`config.mk`:
```
export PLATFORM = asap7
export DESIGN_NAME = ex_divider_flat
export DESIGN_NICKNAME = d
export VERILOG_FILES = /design/src/rtl/ex_divider_if.sv /design/src/rtl/ex_divider.sv /design/src/flat_wrapper.sv
export SDC_FILE = /design/constraint.sdc
export NUM_CORES = 1
export LEC_CHECK = 0
export BUFFER_PORTS_ARGS = -buffer_cell BUFx2_ASAP7_75t_R
export CORE_ASPECT_RATIO = 1.5
export CORE_MARGIN = 1
export CORE_UTILIZATION = 56
export CORNER = BC
export DETAILED_ROUTE_END_ITERATION = 10
export PLACE_DENSITY = 0.91
export SYNTH_ARGS = -nofsm -noshare
export SYNTH_HDL_FRONTEND = slang
export SYNTH_SLANG_ARGS = --single-unit
```
`constraint.sdc`:
```
# times in ps, capacitances in fF
create_clock -name clock -period 430 [get_ports clock]
set_input_delay 0 -clock clock [delete_from_list [all_inputs] [get_ports clock]]
set_output_delay 0 -clock clock [all_outputs]
set_load 1 [all_outputs]
```
`src/rtl/ex_divider_if.sv`:
```
// EX-stage divider handshake bundle.
// EX drives the request side; the divider answers with stall and results.
interface ex_divider_if #(
  parameter int WIDTH = 32
);
  logic             start;
  logic             signed_enable;
  logic [WIDTH-1:0] operand_a;
  logic [WIDTH-1:0] operand_b;
  logic             annul;
  logic             stall_request;
  logic             busy;
  logic             result_valid;
  logic             divide_by_zero;
  logic [WIDTH-1:0] quotient;
  logic [WIDTH-1:0] remainder;

  modport master (
    output start, signed_enable,
    output operand_a, operand_b, annul,
    input  stall_request, busy,
    input  result_valid, divide_by_zero,
    input  quotient, remainder
  );

  modport slave (
    input  start, signed_enable,
    input  operand_a, operand_b, annul,
    output stall_request, busy,
    output result_valid, divide_by_zero,
    output quotient, remainder
  );
endinterface

```
`src/rtl/ex_divider.sv`:
```
// Iterative radix-2 restoring divider for DIV/DIVU in EX.
// One quotient bit per cycle; stalls the pipe while running.
module ex_divider #(
  parameter int WIDTH = 32
) (
  input logic       clock,
  input logic       reset,
  ex_divider_if.slave bus
);
  localparam int CW = (WIDTH > 1) ? $clog2(WIDTH) : 1;
  localparam logic [CW-1:0] LAST = CW'(WIDTH - 1);

  typedef enum logic [1:0] {
    IDLE,
    RUN,
    DONE
  } state_t;

  state_t           state;
  logic [WIDTH-1:0] dvd;
  logic [WIDTH-1:0] dvs;
  logic [WIDTH-1:0] rem;
  logic [CW-1:0]    count;
  logic             q_neg;
  logic             r_neg;

  logic             a_neg;
  logic             b_neg;
  logic [WIDTH-1:0] a_abs;
  logic [WIDTH-1:0] b_abs;
  logic [WIDTH:0]   shifted;
  logic [WIDTH:0]   diff;
  logic             qbit;
  logic [WIDTH-1:0] rem_next;
  logic [WIDTH-1:0] quo_next;

  always_comb begin
    a_neg = bus.signed_enable & bus.operand_a[WIDTH-1];
    b_neg = bus.signed_enable & bus.operand_b[WIDTH-1];
    a_abs = a_neg ? -bus.operand_a : bus.operand_a;
    b_abs = b_neg ? -bus.operand_b : bus.operand_b;
    // quotient bits shift into dvd as dividend bits leave it
    shifted  = {rem, dvd[WIDTH-1]};
    diff     = shifted - {1'b0, dvs};
    qbit     = ~diff[WIDTH];
    rem_next = qbit ? diff[WIDTH-1:0]
                    : shifted[WIDTH-1:0];
    quo_next = {dvd[WIDTH-2:0], qbit};
  end

  assign bus.stall_request =
    ((state == IDLE) & bus.start) |
    (state == RUN);

  always_ff @(posedge clock) begin
    if (!reset) begin
      state              <= IDLE;
      dvd                <= '0;
      dvs                <= '0;
      rem                <= '0;
      count              <= '0;
      q_neg              <= 1'b0;
      r_neg              <= 1'b0;
      bus.busy           <= 1'b0;
      bus.result_valid   <= 1'b0;
      bus.divide_by_zero <= 1'b0;
      bus.quotient       <= '0;
      bus.remainder      <= '0;
    end else if (bus.annul) begin
      state              <= IDLE;
      bus.busy           <= 1'b0;
      bus.result_valid   <= 1'b0;
      bus.divide_by_zero <= 1'b0;
    end else begin
      unique case (state)
        IDLE: begin
          if (bus.start) begin
            if (bus.operand_b == '0) begin
              state              <= DONE;
              bus.quotient       <= '0;
              bus.remainder      <= '0;
              bus.divide_by_zero <= 1'b1;
              bus.result_valid   <= 1'b1;
            end else begin
              state    <= RUN;
              dvd      <= a_abs;
              dvs      <= b_abs;
              rem      <= '0;
              count    <= '0;
              q_neg    <= a_neg ^ b_neg;
              r_neg    <= a_neg;
              bus.busy <= 1'b1;
            end
          end
        end
        RUN: begin
          dvd   <= quo_next;
          rem   <= rem_next;
          count <= count + CW'(1);
          if (count == LAST) begin
            state              <= DONE;
            bus.busy           <= 1'b0;
            bus.result_valid   <= 1'b1;
            bus.divide_by_zero <= 1'b0;
            bus.quotient  <= q_neg ? -quo_next : quo_next;
            bus.remainder <= r_neg ? -rem_next : rem_next;
          end
        end
        DONE: begin
          if (!bus.start) begin
            state              <= IDLE;
            bus.result_valid   <= 1'b0;
            bus.divide_by_zero <= 1'b0;
          end
        end
        default: state <= IDLE;
      endcase
    end
  end
endmodule

```
`src/flat_wrapper.sv`:
```
// flat-port wrapper written by rule: the top's interface ports become plain ports
module ex_divider_flat 
#(
  parameter int WIDTH = 32
)
  (clock, reset, bus_start, bus_signed_enable, bus_operand_a, bus_operand_b, bus_annul, bus_stall_request, bus_busy, bus_result_valid, bus_divide_by_zero, bus_quotient, bus_remainder);
  ex_divider_if #(.WIDTH(WIDTH)) bus_i ();
  input logic clock;
  input logic reset;
  input wire logic [$bits(bus_i.start)-1:0] bus_start;
  input wire logic [$bits(bus_i.signed_enable)-1:0] bus_signed_enable;
  input wire logic [$bits(bus_i.operand_a)-1:0] bus_operand_a;
  input wire logic [$bits(bus_i.operand_b)-1:0] bus_operand_b;
  input wire logic [$bits(bus_i.annul)-1:0] bus_annul;
  output wire logic [$bits(bus_i.stall_request)-1:0] bus_stall_request;
  output wire logic [$bits(bus_i.busy)-1:0] bus_busy;
  output wire logic [$bits(bus_i.result_valid)-1:0] bus_result_valid;
  output wire logic [$bits(bus_i.divide_by_zero)-1:0] bus_divide_by_zero;
  output wire logic [$bits(bus_i.quotient)-1:0] bus_quotient;
  output wire logic [$bits(bus_i.remainder)-1:0] bus_remainder;
  assign bus_i.start = bus_start;
  assign bus_i.signed_enable = bus_signed_enable;
  assign bus_i.operand_a = bus_operand_a;
  assign bus_i.operand_b = bus_operand_b;
  assign bus_i.annul = bus_annul;
  assign bus_stall_request = bus_i.stall_request;
  assign bus_busy = bus_i.busy;
  assign bus_result_valid = bus_i.result_valid;
  assign bus_divide_by_zero = bus_i.divide_by_zero;
  assign bus_quotient = bus_i.quotient;
  assign bus_remainder = bus_i.remainder;
  ex_divider #(.WIDTH(WIDTH)) u_core (.clock(clock), .reset(reset), .bus(bus_i));
endmodule
```
`asap7_excerpts/config.mk`:
```
# Some lines of asap7/config.mk
# The design's config.mk overrides what is set with ?=.
export DONT_USE_CELLS          = *x1p*_ASAP7* *xp*_ASAP7*
export DONT_USE_CELLS          += SDF* ICG*
export IO_PLACER_H             ?= M4
export IO_PLACER_V             ?= M5
export PLACE_DENSITY ?= 0.60
export MIN_ROUTING_LAYER       ?= M2
export MIN_CLK_ROUTING_LAYER   ?= M4
export MAX_ROUTING_LAYER       ?= M7
```
`asap7_excerpts/tech.lef`:
```
# Some lines of asap7/lef/asap7_tech_1x_201209.lef
LAYER M1
  TYPE ROUTING ;
  DIRECTION VERTICAL ;
  PITCH 0.036 ;
  WIDTH 0.018 ;
END M1
LAYER M2
  TYPE ROUTING ;
  DIRECTION HORIZONTAL ;
  WIDTH 0.018 ;
  PITCH 0.045 0.036 ;
END M2
LAYER M3
  TYPE ROUTING ;
  DIRECTION VERTICAL ;
  PITCH 0.036 ;
  WIDTH 0.018 ;
END M3
LAYER M4
  TYPE ROUTING ;
  DIRECTION HORIZONTAL ;
  PITCH 0.048 ;
  WIDTH 0.024 ;
END M4
LAYER M5
  TYPE ROUTING ;
  DIRECTION VERTICAL ;
  PITCH 0.048 ;
  WIDTH 0.024 ;
END M5
LAYER M6
  TYPE ROUTING ;
  DIRECTION HORIZONTAL ;
  PITCH 0.064 ;
  WIDTH 0.032 ;
END M6
LAYER M7
  TYPE ROUTING ;
  DIRECTION VERTICAL ;
  PITCH 0.064 ;
  WIDTH 0.032 ;
  TYPE ROUTING ;
  DIRECTION VERTICAL ;
END M7
# Some lines of asap7/lef/asap7sc7p5t_28_R_1x_220121a.lef
SITE asap7sc7p5t
  CLASS CORE ;
  SIZE 0.054 BY 0.270 ;
END asap7sc7p5t
```
`asap7_excerpts/setRC.tcl`:
```
# Some lines of asap7/setRC.tcl
# kohm/um and fF/um, for estimates until the routed wires are extracted.
set_layer_rc -layer M2 -resistance 4.62311E-02 -capacitance 1.84542E-01
set_layer_rc -layer M3 -resistance 3.63251E-02 -capacitance 1.53955E-01
set_layer_rc -layer M4 -resistance 2.03083E-02 -capacitance 1.89434E-01
set_layer_rc -layer M5 -resistance 1.93005E-02 -capacitance 1.71593E-01
set_layer_rc -layer M6 -resistance 1.18619E-02 -capacitance 1.76146E-01
set_layer_rc -layer M7 -resistance 1.25311E-02 -capacitance 1.47030E-01
set_wire_rc -signal -resistance 3.23151E-02 -capacitance 1.73323E-01
set_wire_rc -clock -resistance 5.13971E-02 -capacitance 1.44549E-01
```
`asap7_excerpts/cells.lib`:
```
/* An excerpt, not the whole library; the values are those that the flow read. Cells: for some kinds
   of gate, the type with the most total area after synthesis of run 1. Some cells of the worst
   setup path after layout of run 1 are included. Delay tables are given for some arcs of that path.
   Where several tables fit an arc's edges, the slowest sets its delay; tables that set no delay on
   this path are left out. All files have the units and conditions of the first. Other cells,
   attributes and tables are omitted. */
/* asap7/lib/NLDM/asap7sc7p5t_AO_RVT_FF_nldm_211120.lib.gz */
library (asap7sc7p5t_AO_RVT_FF_nldm_211120) {
  delay_model : table_lookup;
  capacitive_load_unit (1,ff);
  leakage_power_unit : "1pW";
  time_unit : "1ps";
  voltage_unit : "1V";
  nom_temperature : 0;
  nom_voltage : 0.77;
  operating_conditions (PVT_0P77V_0C) {
    process : 1;
    temperature : 0;
    voltage : 0.77;
  }
  lu_table_template (delay_template_7x7_x1) {
    variable_1 : input_net_transition;
    variable_2 : total_output_net_capacitance;
  }
  cell (AOI22x1_ASAP7_75t_R) {
    area : 0.1458;
    pin (Y) {
      direction : output;
      function : "(!A1 * !B1) + (!A1 * !B2) + (!A2 * !B1) + (!A2 * !B2)";
      timing () {
        related_pin : "A2";
        timing_sense : negative_unate;
        timing_type : combinational;
        when : "(A1 * !B1 * B2)";
        cell_rise (delay_template_7x7_x1) {
          index_1 ("5, 10, 20, 40, 80, 160, 320");
          index_2 ("0.72, 1.44, 2.88, 5.76, 11.52, 23.04, 46.08");
          values ( \
            "8.3588, 10.314, 14.0665, 21.452, 36.1019, 65.2797, 123.576", \
            "9.84388, 11.6912, 15.4806, 22.9356, 37.6025, 66.7797, 125.049", \
            "12.3143, 14.6556, 18.6225, 25.9836, 40.6921, 69.8301, 128.122", \
            "15.7947, 18.8215, 23.9511, 32.3951, 47.1632, 76.4916, 134.293", \
            "20.6173, 24.5355, 31.0915, 42.2538, 59.7625, 89.0254, 146.912", \
            "27.6393, 32.6268, 41.1018, 55.6657, 78.5849, 114.418, 173.787", \
            "38.2919, 44.5603, 55.6535, 73.7382, 104.24, 150.652, 223.837" \
          );
        }
      }
    }
    pin (A1) {
      direction : input;
      capacitance : 1.19891;
      rise_capacitance : 1.19891;
      fall_capacitance : 1.18192;
    }
    pin (A2) {
      direction : input;
      capacitance : 1.33496;
      rise_capacitance : 1.33496;
      fall_capacitance : 1.33453;
    }
    pin (B1) {
      direction : input;
      capacitance : 1.10319;
      rise_capacitance : 1.10246;
      fall_capacitance : 1.10319;
    }
    pin (B2) {
      direction : input;
      capacitance : 1.24856;
      rise_capacitance : 1.23395;
      fall_capacitance : 1.24856;
    }
  }
}
/* asap7/lib/NLDM/asap7sc7p5t_INVBUF_RVT_FF_nldm_220122.lib.gz */
library (asap7sc7p5t_INVBUF_RVT_FF_nldm_211120) {
  lu_table_template (delay_template_7x7_x1) {
    variable_1 : input_net_transition;
    variable_2 : total_output_net_capacitance;
  }
  cell (INVx1_ASAP7_75t_R) {
    area : 0.04374;
    pin (Y) {
      direction : output;
      function : "!A";
      timing () {
        related_pin : "A";
        timing_sense : negative_unate;
        timing_type : combinational;
        cell_rise (delay_template_7x7_x1) {
          index_1 ("5, 10, 20, 40, 80, 160, 320");
          index_2 ("0.72, 1.44, 2.88, 5.76, 11.52, 23.04, 46.08");
          values ( \
            "5.14806, 7.10554, 10.9386, 18.4988, 33.611, 63.8098, 124.057", \
            "6.61307, 8.77241, 12.5882, 20.1878, 35.2695, 65.3812, 125.717", \
            "8.68634, 11.5546, 16.0743, 23.6779, 38.7117, 68.7532, 129.057", \
            "11.5826, 15.3862, 21.4407, 30.6086, 45.8807, 76.0423, 136.01", \
            "15.5679, 20.7902, 28.861, 41.2033, 59.6935, 89.9615, 149.886", \
            "21.3729, 28.3053, 39.0587, 55.8996, 80.5968, 117.616, 178.899", \
            "30.1036, 39.2435, 53.6985, 75.924, 109.691, 159.007, 233.942" \
          );
        }
      }
    }
    pin (A) {
      direction : input;
      capacitance : 0.683716;
      rise_capacitance : 0.683678;
      fall_capacitance : 0.683716;
    }
  }
}
/* asap7/lib/NLDM/asap7sc7p5t_OA_RVT_FF_nldm_211120.lib.gz */
library (asap7sc7p5t_OA_RVT_FF_nldm_211120) {
  cell (OA211x2_ASAP7_75t_R) {
    area : 0.11664;
    leakage_power () {
      value : 109.87;
    }
    pin (Y) {
      direction : output;
      function : "(A1 * B * C) + (A2 * B * C)";
    }
    pin (A1) {
      direction : input;
      capacitance : 0.541166;
      rise_capacitance : 0.536639;
      fall_capacitance : 0.541166;
    }
    pin (A2) {
      direction : input;
      capacitance : 0.570419;
      rise_capacitance : 0.570067;
      fall_capacitance : 0.570419;
    }
    pin (B) {
      direction : input;
      capacitance : 0.437017;
      rise_capacitance : 0.437017;
      fall_capacitance : 0.430291;
    }
    pin (C) {
      direction : input;
      capacitance : 0.447261;
      rise_capacitance : 0.447261;
      fall_capacitance : 0.439142;
    }
  }
}
/* asap7/lib/NLDM/asap7sc7p5t_SIMPLE_RVT_FF_nldm_211120.lib.gz */
library (asap7sc7p5t_SIMPLE_RVT_FF_nldm_250407) {
  cell (AND2x2_ASAP7_75t_R) {
    area : 0.08748;
    cell_leakage_power : 91.3895;
    leakage_power () {
      value : 91.3895;
    }
    pin (Y) {
      direction : output;
      function : "(A * B)";
    }
    pin (A) {
      direction : input;
      capacitance : 0.565527;
      rise_capacitance : 0.565527;
      fall_capacitance : 0.554236;
    }
    pin (B) {
      direction : input;
      capacitance : 0.577011;
      rise_capacitance : 0.576139;
      fall_capacitance : 0.577011;
    }
  }
  cell (NAND2x1_ASAP7_75t_R) {
    area : 0.08748;
    cell_leakage_power : 73.0228;
    leakage_power () {
      value : 73.0228;
    }
    pin (Y) {
      direction : output;
      function : "(!A) + (!B)";
    }
    pin (A) {
      direction : input;
      capacitance : 1.07898;
      rise_capacitance : 1.07898;
      fall_capacitance : 1.04531;
    }
    pin (B) {
      direction : input;
      capacitance : 1.08055;
      rise_capacitance : 1.07894;
      fall_capacitance : 1.08055;
    }
  }
  cell (XNOR2x2_ASAP7_75t_R) {
    area : 0.16038;
    cell_leakage_power : 154.365;
    leakage_power () {
      value : 154.365;
    }
    pin (Y) {
      direction : output;
      function : "(A * B) + (!A * !B)";
    }
    pin (A) {
      direction : input;
      capacitance : 1.08224;
      rise_capacitance : 1.07583;
      fall_capacitance : 1.08224;
    }
    pin (B) {
      direction : input;
      capacitance : 1.01434;
      rise_capacitance : 1.01434;
      fall_capacitance : 0.918217;
    }
  }
}
/* asap7/lib/NLDM/asap7sc7p5t_SEQ_RVT_FF_nldm_220123.lib */
library (asap7sc7p5t_SEQ_RVT_FF_nldm_220123) {
  cell (DFFHQNx1_ASAP7_75t_R) {
    area : 0.2916;
    leakage_power () {
      value : 150.698;
    }
    pin (QN) {
      direction : output;
      function : "IQN";
    }
    pin (CLK) {
      direction : input;
      capacitance : 0.52201;
      rise_capacitance : 0.517449;
      fall_capacitance : 0.52201;
    }
    pin (D) {
      direction : input;
      capacitance : 0.62135;
      rise_capacitance : 0.62135;
      fall_capacitance : 0.619256;
    }
    ff (IQN,IQNN) {
      clocked_on : "CLK";
      next_state : "!D";
    }
  }
}
```
---- Use of the excerpt's cells after synthesis of run 1 ----
cells by type
  library cell                   number  area (um^2)
  DFFHQNx1                       172     50.155
  XNOR2x2                        121     19.406
  AND2x2                         159     13.909
  NAND2x1                        135     11.810
  OA211x2                        86      10.031
  INVx1                          143     6.255
  AOI22x1                        6       0.875
  types not in the excerpt (35)  953     102.220
  all cells                      1775    214.661

---- Cell delays on the worst setup path of the routed design of run 1 ----
Extracted parasitics: loads include the wires, and delays are computed at the effective capacitance, not at the whole load.
launch
  path type ............................... register -> register
  launch clock arrival .................... 60.4 ps
arc by arc
  library cell  pins       edges         input wire delay (ps)  input slew (ps)  load (fF)  cell delay (ps)  output arrival (ps)
  DFFHQNx1      CLK to QN  rise to fall  0.0                    11.0             1.69       38.5             98.9
  INVx1         A to Y     fall to rise  0.1                    18.8             1.97       12.8             111.8
  AND2x2        B to Y     rise to rise  0.0                    16.6             1.68       18.1             130.0
  FAx1          CI to CON  rise to fall  0.1                    9.3              2.01       17.6             147.8
  MAJx2         C to Y     fall to fall  0.1                    32.8             1.93       26.6             174.5
  MAJx2         C to Y     fall to fall  0.2                    11.1             1.62       21.4             196.0
  AO21x2        A1 to Y    fall to fall  0.0                    10.1             1.42       18.8             214.9
  AO21x1        A1 to Y    fall to fall  0.1                    8.1              2.94       21.2             236.2
  AOI211x1      A1 to Y    fall to rise  0.2                    18.3             1.81       16.2             252.6
  BUFx6f        A to Y     rise to rise  0.4                    24.2             5.66       17.3             270.2
  XNOR2x2       B to Y     rise to fall  1.0                    10.4             2.94       28.4             299.6
  BUFx6f        A to Y     fall to fall  0.3                    13.2             17.80      18.8             318.7
  AO21x2        A1 to Y    fall to fall  3.4                    23.4             3.60       26.3             348.3
  AOI22x1       A2 to Y    fall to rise  0.4                    14.0             3.89       19.2             367.9
  AO31x2        A1 to Y    rise to rise  0.5                    32.1             5.26       27.2             395.5
  AND5x1        C to Y     rise to rise  0.6                    23.3             1.32       32.6             428.7
  XOR2x2        B to Y     rise to rise  0.1                    15.5             0.61       25.5             454.4
  AO32x1        B2 to Y    rise to rise  0.1                    6.6              0.75       17.1             471.5
at the end point
  data arrival time ....................... 471.5 ps
  data required time ...................... 477.5 ps
  path slack .............................. 6.0 ps

==> summary.txt, run 1 <==
Status: finished clean
Grt ovf: 0
Max-Cap Viols: 0
Fraction of layout cells with a size suffix above 1: 48.5%
Clk sinks: 172
Netlist Area Pre-Place: 215 sq um
DRT Pass-1 Iters: 4
Most frequent cells in the layout: BUFx2 (309), DFFHQNx1 (172), AND2x2 (159)
VDD IR max: 4290 uV
HP Start: bus_operand_a[9]
Final worst setup slack: 5.96 ps
Worst R2R End: u_core.bus.remainder[26]
Vias in the first global route: 17800
Worst Setup End Kind: register
Worst R2R Setup Slack: 6 ps
Die X: 18.0 um
Worst skew pair latency: 65 ps
Register area share after synthesis: 23.4%
Clock transition at the registers of the reported paths: 13 ps
Worst-path maximum fanout: 16
I/O Buffers: 136
Largest net degree at the start of global routing: 62
Final WL: 6.13 mm
Final period utilization: 98.6%
WS Path Type: reg -> reg
Hold crit path type: in -> reg
WP data required: 478 ps
Final setup viols: 0
Post-Synthesis Cells: 1775
DRC viols: 0
Initial core utilization: 56.7%
WHS: 0.890 ps
Pwr Total: 1900 uW
Worst Tran Pin Value: 213 ps
Clk root buf: BUFx8
Synth Warn #: 1
Syn nets: 1845
Synth Flop Type: DFFHQNx1
CP startpoint kind: register
Async S/R FF share, synth: 0%
Dpl ws: -1.69 ps
Global-route wire length before repair: 9.15 mm
Worst EP arrival: 472 ps
Worst Skew: 7.30 ps
FP Rows: 88
Die Y: 26.0 um
Total number of vias: 18900
CTS tree: done
Num CTS Buffers: 17
Max Slew Vio Count: 0
HPWL after DPL: 4.33 mm
Leak: 0.186 uW
Pwr Density: 7610 mW/mm^2
Syn_area_per_cell: 0.121 sq um
Top Ports: 137
Reg2reg path depth: 17
Die area: 467 sq um
Worst slew margin: 33.3%
Antenna cells: 0
Iter 0 DRT Violations: 546
Ranking of synthesized cells by area: DFFHQNx1 (23%), XNOR2x2 (9.0%), AND2x2 (6.5%), NAND2x1 (5.5%), AND3x1 (4.7%)
Yosys reg bits: 172
DR vias/cell: 8.35
Area share of the largest cell type after synthesis: 23.4%
RD Place Congestion: 0.677
Synth area leader: DFFHQNx1
Fmax: 2360 MHz
Most common cell after layout, fill and taps aside: BUFx2
Routed len/inst: 2.71 um
Final Hold Viols: 0
Total Routing Usage GR: 15.4%
Routed Antenna Nets: 0
Hold depth: 6
RR Startpoint: u_core.dvs[0]
P&R area growth vs syn: 16.4%
Setup tns final: 0 ps
Core box area: 378 sq um
Cell variety after synth: 42
H-tree levels: 4
Period minus WS final: 424 ps
Final nets: 2142
Hold EP: u_core.dvd[9]
Clk buf depth: 2
[through the flow]
stage                     cells  instance area (sq um)  utilization [%]
after global routing       2260                    250             66.0
after CTS                  2247                    249             65.7
final                      2260                    250             66.0
after floorplan            1775                    215                -
after global placement     2043                    228             60.4
after detailed placement   2043                    228             60.4
[synthesized netlist by cell type (15+ instances only)]
master,count
XOR2x2,36
AO21x1,97
BUFx2,116
AND4x1,44
OA21x2,91
DFFHQNx1,172
OR2x2,33
AOI21x1,26
OR5x1,20
OR3x1,75
AO32x1,40
NOR2x1,37
OA211x2,86
AND3x1,116
OAI21x1,30
AND5x1,16
OR4x1,20
NAND2x1,135
AND2x2,159
INVx1,143
AO31x2,15
XNOR2x2,121
AOI211x1,29
AO22x1,36
[how the worst max path moves through the flow]
stage             startpoint                  endpoint  slack (ps)
4_1_cts        u_core.dvs[0]  u_core.bus.remainder[26]         0.2
3_5_place_dp   u_core.dvs[0]  u_core.bus.remainder[17]          -2
6_report       u_core.dvs[0]  u_core.bus.remainder[26]           6
5_1_grt        u_core.dvs[0]  u_core.bus.remainder[26]        -0.9
2_1_floorplan  u_core.dvs[0]  u_core.bus.remainder[26]          -4
3_3_place_gp   u_core.dvs[0]  u_core.bus.remainder[17]           4
[flip-flops by register name, indices dropped and copies added (netlist names)]
signal	cells
u_core.state	2
u_core.r_neg	1
u_core.dvd	32
u_core.bus.quotient	32
u_core.bus.divide_by_zero	1
u_core.count	5
u_core.bus.busy	1
u_core.bus.result_valid	1
u_core.dvs	32
u_core.rem	32
u_core.q_neg	1
u_core.bus.remainder	32
[power by group]
part	internal (uW)	total (uW)	leakage, uW	switching [uW]
registers	628	661	0.0282	32.6
clock network	391	697	0.00661	306
logic	281	545	0.151	264
[final cells by class]
type	instances	area (sq um)
clock buffers	19	5.54
repair buffers	399	31.0
fillers	1607	129
flip-flops and latches	172	50.2
inverters	143	6.25
multi-input cells	1339	150
clock inverters	12	1.95
well taps	176	5.13
[critical path: stages, from the launching register on]
cell      delay (ps)
DFFHQNx1          39
INVx1             13
AND2x2            18
FAx1              18
MAJx2             27
MAJx2             21
AO21x2            19
AO21x1            21
AOI211x1          16
BUFx6f            17
XNOR2x2           28
BUFx6f            19
AO21x2            26
AOI22x1           19
AO31x2            27
AND5x1            33
XOR2x2            25
AO32x1            17
[layer usage]
layer	up-vias	wire length, um	GRT usage, %
M7	-	21	0.478
M3	1631	3450	36.5
M5	10	500	8.48
M4	327	588	2.71
M6	6	4	0
M1	6920	-	-
M2	9975	1560	26.0
[kinds of logic (layout without fill, tap and decap cells)]
family / after synthesis / after routing / share of synthesized area, %
AOI/OAI and AO/OA: 489 / 489 / 27.5
and+or+nand+nor: 679 / 679 / 29.4
adders and majority gates: 13 / 13 / 0.829
xor gates and xnor gates: 157 / 158 / 11.7
buffers and inverters: 265 / 573 / 7.15
DFF: 172 / 172 / 23.4
[what timing repair did]
item / CTS / global route
gates resized for setup: 1 / 5
hold buffers: 168 / 5
endpoints found under the hold margin: 70 / 5
setup buffers: 3 / 8
setup endpoints to repair: 8 / 7
pin swaps: 1 / 4
gates cloned: 2 / 0
No activity file was read; power rests on OpenSTA's default activity.
==> run 2: changes to the inputs <==
--- a/config.mk
+++ b/config.mk
@@ -11,7 +11,9 @@
 export CORE_UTILIZATION = 56
 export CORNER = BC
 export DETAILED_ROUTE_END_ITERATION = 10
+export MAX_ROUTING_LAYER = M5
 export PLACE_DENSITY = 0.91
+export SLEW_MARGIN = 5
 export SYNTH_ARGS = -nofsm -noshare
 export SYNTH_HDL_FRONTEND = slang
 export SYNTH_SLANG_ARGS = --single-unit
==> summary.txt, run 2 (synthesis gave the netlist of run 1 again) <==
Fmax: 2360 MHz
Total Routing Usage GR: 20.0%
H-tree levels: 4
Final setup viols: 0
RR Startpoint: u_core.dvd[31]
Core box area: 378 sq um
Vias in the first global route: 17600
HPWL after DPL: 4.32 mm
Grt ovf: 0
Worst R2R Setup Slack: 7 ps
Final nets: 2112
Most common cell after layout, fill and taps aside: BUFx2
Most used cell along the critical path: AO32x1
CP Buf/Inv Count: 2
Num CTS Buffers: 17
RSZ-0062 raised after global routing: no
CP startpoint kind: register
M3 wire length: 3.52 mm
Hold crit path type: in -> reg
Leak: 0.184 uW
Worst-path maximum fanout: 8
M2 wire length: 1.59 mm
Routed Antenna Nets: 0
WHS: 2.22 ps
WS Path Type: reg -> reg
VDD IR max: 4040 uV
Worst Tran Pin Value: 205 ps
Die Y: 26.0 um
Final worst setup slack: 7.04 ps
Clk buf depth: 2
Pwr Density: 7880 mW/mm^2
HP Start: bus_operand_b[27]
Routed len/inst: 2.73 um
Clock transition at the registers of the reported paths: 13 ps
Total number of vias: 18800
Worst skew pair latency: 63 ps
Dpl ws: 0.650 ps
P&R area growth vs syn: 15.7%
Antenna cells: 0
Non-filler cells, final: 2231
Fraction of layout cells with a size suffix above 1: 47.6%
Final period utilization: 98.4%
Clk root buf: BUFx8
WP data required: 480 ps
Die X: 18.0 um
FP Rows: 88
Worst path depth: 14
Worst Setup End Kind: register
DRT Pass-1 Iters: 4
Iter 0 DRT Violations: 568
DP Cell Count: 2044
Final Hold Viols: 0
Die area: 467 sq um
Crit-path slowest cell: AO221x1
Final WL: 6.10 mm
I/O Buffers: 136
Largest net degree at the start of global routing: 92
Post-route cell area: 248 sq um
Most frequent cells in the layout: BUFx2 (284), DFFHQNx1 (172), AND2x2 (159)
Status: finished clean
Worst Skew: 6.53 ps
Initial core utilization: 56.7%
Period minus WS final: 423 ps
Max-Cap Viols: 0
DRC viols: 0
Clk sinks: 172
Worst slew margin: 35.9%
CP max stage delay: 43 ps
RD Place Congestion: 0.762
Fillcell total: 1573
Post-layout util: 65.6%
Reg2reg path depth: 14
DR vias/cell: 8.43
M4 wire len: 547 um
Crit path max-delay family: compound AO/OA/AOI/OAI gates
Crit path cell chain: BUFx3 -> INVx1 -> OA222x2 -> OR3x1 -> AO221x1 -> NAND3x1 -> AO32x1 -> OR5x1 -> AND2x2 -> XNOR2x2 -> AO31x2 -> AND5x1 -> XOR2x2 -> AO32x1
Placed inst area: 228 sq um
Top Ports: 137
Max Slew Vio Count: 0
Global-route wire length before repair: 9.13 mm
Worst setup path start: u_core.dvd[31]
Hold depth: 6
CTS tree: done
Worst EP arrival: 473 ps
## run 2: cell types whose count changed in the layout (fill, tap and decap cells not counted), moves of 2 or more
| cell | change |
|---|---|
| BUFx6f | -2 |
| AO21x2 | -3 |
| BUFx3 | -3 |
| AO21x1 | +3 |
| BUFx12 | +3 |
| BUFx2 | -25 |
## run 2: worst reg2reg max path: cells and delay by family (launching register included)
| family | cells | stage delay, ps |
|---|---|---|
| flops | 1 | 40 |
| buf+inv | 2 | 38 |
| simple gates | 5 | 139 |
| compound gates | 5 | 143 |
| xor+xnor | 2 | 53 |
## run 2: power by group
part	switching (uW)	leakage, uW	internal [uW]
Clock	303	0.00747	456
Combinational	263	0.149	273
Sequential	33.0	0.0282	628
## run 2: path summary, 6_finish.rpt
kind | endpoint
worst max-delay path | u_core.bus.remainder[26]
worst min-delay path | u_core.dvs[27]
worst max register to register | u_core.bus.remainder[26]
worst min register to register | u_core.bus.remainder[19]
## run 2: per-layer routing
layer  vias to the layer above  GRT usage, %  part of all wire [%]
M1                        6860             -                     -
M2                       10100          26.1                    26
M3                        1570          37.4                    58
M4                         310          2.35                   9.0
M5                           0          7.58                   7.3
M6                           0             -                     0
M7                           -             -                     0
## run 2: layout make-up
type                       instances  area, sq um  area share, %
tap                              176         5.13           2.07
sequential                       172         50.2           20.2
timing repair buffer             369         28.7           11.6
multi-input combinational       1339          150           60.3
inverter                         143         6.25           2.52
clock buffer                      22         6.52           2.62
clock inverter                    10         1.75          0.705
## run 2: repair_timing
action,in CTS,in global routing
setup endpoints to repair,0,9
setup buffers,0,6
hold buffers,147,0
gates resized for setup,0,3
hold endpoints to repair,90,0
## run 2: through the flow
step,total power (uW),TNS (ps)
finish,1960,0
floorplan,1090,-10.8
global route,1980,0
global placement,1160,0
detailed placement,1160,0
CTS,1940,0
==> run 3: changes to the inputs <==
--- a/config.mk
+++ b/config.mk
@@ -5,6 +5,7 @@
 export SDC_FILE = /design/constraint.sdc
 export NUM_CORES = 1
 export LEC_CHECK = 0
+export ABC_AREA = 1
 export BUFFER_PORTS_ARGS = -buffer_cell BUFx2_ASAP7_75t_R
 export CORE_ASPECT_RATIO = 1.5
 export CORE_MARGIN = 1
==> summary.txt, run 3 <==
Synth Warn #: 1
Worst skew pair latency: 64 ps
WS Path Type: reg -> reg
Total Routing Usage GR: 18.1%
Most frequent cells in the layout: BUFx2 (372), NAND2x1 (292), AOI21x1 (274)
Status: finished clean
Final setup viols: 0
Vias in the first global route: 18200
FP Rows: 92
Post-layout util: 65.4%
Antenna cells: 0
DR vias/cell: 7.30
Worst Setup End Kind: register
Routed Antenna Nets: 0
Worst Skew: 5.79 ps
Final period utilization: 98.5%
Async S/R FF share, synth: 0%
Worst R2R Setup Slack: 7 ps
Sequential power share: 23.5%
Setup tns final: 0 ps
Internal power: 1680 uW
Max-Cap Viols: 0
Hold crit path type: in -> reg
Syn_area_per_cell: 0.113 sq um
Yosys reg bits: 172
Hold depth: 6
Worst R2R End: u_core.bus.remainder[27]
Netlist Area Pre-Place: 233 sq um
Num CTS Buffers: 17
Clock transition at the registers of the reported paths: 12 ps
Register area share after synthesis: 21.5%
HP Start: bus_operand_b[25]
Sw Pwr: 1330 uW
Pwr Density: 11200 mW/mm^2
RD Place Congestion: 0.689
Reg2reg path depth: 21
Final Hold Viols: 0
Area share of the largest cell type after synthesis: 21.5%
CP startpoint kind: register
Most frequent cells after synthesis: NAND2x1 (292), AOI21x1 (274), INVx1 (273), AO21x1 (180), DFFHQNx1 (172)
Period minus WS final: 423 ps
Iter 0 DRT Violations: 373
WP data required: 477 ps
Gate power share: 52.6%
Final nets: 2469
Max Slew Vio Count: 0
Die area: 503 sq um
HPWL after DPL: 4.31 mm
Most common cell after layout, fill and taps aside: BUFx2
Syn nets: 2133
Clk root buf: BUFx8
Worst setup path start: u_core.dvd[31]
H-tree levels: 4
Most common cell in the synthesized netlist: NAND2x1
P&R area growth vs syn: 15.7%
Hold EP: u_core.dvs[25]
Sw Share: 44.2%
Clk buf depth: 2
Grt ovf: 0
Clk sinks: 172
Initial core utilization: 56.5%
Largest net degree at the start of global routing: 56
Die X: 18.6 um
VDD IR max: 5240 uV
Final WL: 5.87 mm
Clock power share: 23.9%
Fmax: 2360 MHz
Die Y: 27.0 um
DRC viols: 0
Worst EP arrival: 470 ps
Worst slew margin: 49.3%
Global-route wire length before repair: 9.00 mm
Worst-path maximum fanout: 23
RR Startpoint: u_core.dvd[31]
Fraction of layout cells with a size suffix above 1: 32.3%
Core box area: 412 sq um
Top Ports: 137
I/O Buffers: 136
Leak: 0.173 uW
Routed len/inst: 2.26 um
Synth area leader: DFFHQNx1
Post-Synthesis Cells: 2063
Total number of vias: 18900
DRT Pass-1 Iters: 6
CTS tree: done
Worst Tran Pin Value: 162 ps
Cell variety after synth: 43
Ranking of synthesized cells by area: DFFHQNx1 (22%), AOI21x1 (14%), NAND2x1 (11%), AO21x1 (6.8%), NOR2x1 (6.4%)
Synth Flop Type: DFFHQNx1
==> run 3: final cells by class <==
cell class | count | area [sq um]
Tap cell | 184 | 5.37
Timing Repair Buffer | 419 | 32.4
Sequential cell | 172 | 50.2
Clock buffer | 21 | 6.01
Clock inverter | 11 | 1.81
Multi-Input combinational cell | 1502 | 161
Inverter | 287 | 12.8
Fill cell | 1708 | 143
==> run 3: worst max path at each step <==
stage	end	slack, ps	cells past startpoint
6_report	u_core.bus.remainder[27]	7	21
5_1_grt	u_core.bus.remainder[27]	-1	21
4_1_cts	u_core.bus.remainder[27]	9	21
3_5_place_dp	u_core.bus.remainder[24]	15	22
3_3_place_gp	u_core.bus.remainder[24]	22	22
2_1_floorplan	u_core.bus.remainder[24]	33	22
==> run 3: per-stage QoR <==
step	instance area, sq um	total power, uW	std cells	setup WS [ps]	hold slack, ps
global placement	242	2160	2312	21.6	23.3
finish	269	3020	2596	6.63	0.430
global route	269	3080	2596	-1.38	1.57
floorplan	233	2030	2063	33.2	5.57
CTS	267	2950	2578	9.28	0.309
detailed placement	242	2180	2312	14.6	22.9
==> run 3: cells by family after synthesis <==
logic type | count (synthesis) | share of synthesized area [%]
simple gates | 707 | 29.3
flops | 172 | 21.5
fa+ha+maj | 1 | 0.0877
buf+inv | 389 | 9.43
compound gates | 670 | 31.1
xor+xnor | 124 | 8.60
==> run 3: power by group through the flow <==
| stage | Combinational (uW) | Sequential, uW | Clock [uW] |
|---|---|---|---|
| after global placement | 1440 | 725 | 0 |
| after global routing | 1630 | 711 | 741 |
| after CTS | 1520 | 709 | 719 |
| after detailed placement | 1460 | 726 | 0 |
| final | 1590 | 709 | 722 |
| after floorplan | 1330 | 708 | 0 |
==> run 3: repair_timing <==
| item | CTS | global route |
|---|---|---|
| resized for setup | 0 | 5 |
| hold endpoints to repair | 74 | 0 |
| hold buffers | 234 | 0 |
| setup endpoints to repair | 0 | 7 |
| setup buffers | 0 | 17 |
==> run 3: metal layers <==
layer	GRT usage [%]	share of wire [%]	routed length, um
M2	24.4	28	1650
M5	6.23	6.3	371
M4	1.95	7.4	436
M6	-	0	0
M3	34.0	58	3410
M7	-	0	0
==> run 3: worst max-delay path, cell delays in order (launching register included) <==
cell and delay (ps):
DFFHQNx1 38, INVx1 15, NOR2x1 17, FAx1 27, INVx1 16, NOR2x1 11, OAI21x1 10, OAI21x1 22
NAND2x1 11, AOI21x1 18, OAI21x1 18, BUFx10 31, AOI21x1 13, NOR2x1 14, NAND2x1 18, NOR2x1 20
AOI21x1 19, NOR2x2 22, AND2x2 24, NAND3x1 11, NAND2x1 9, AOI21x1 10
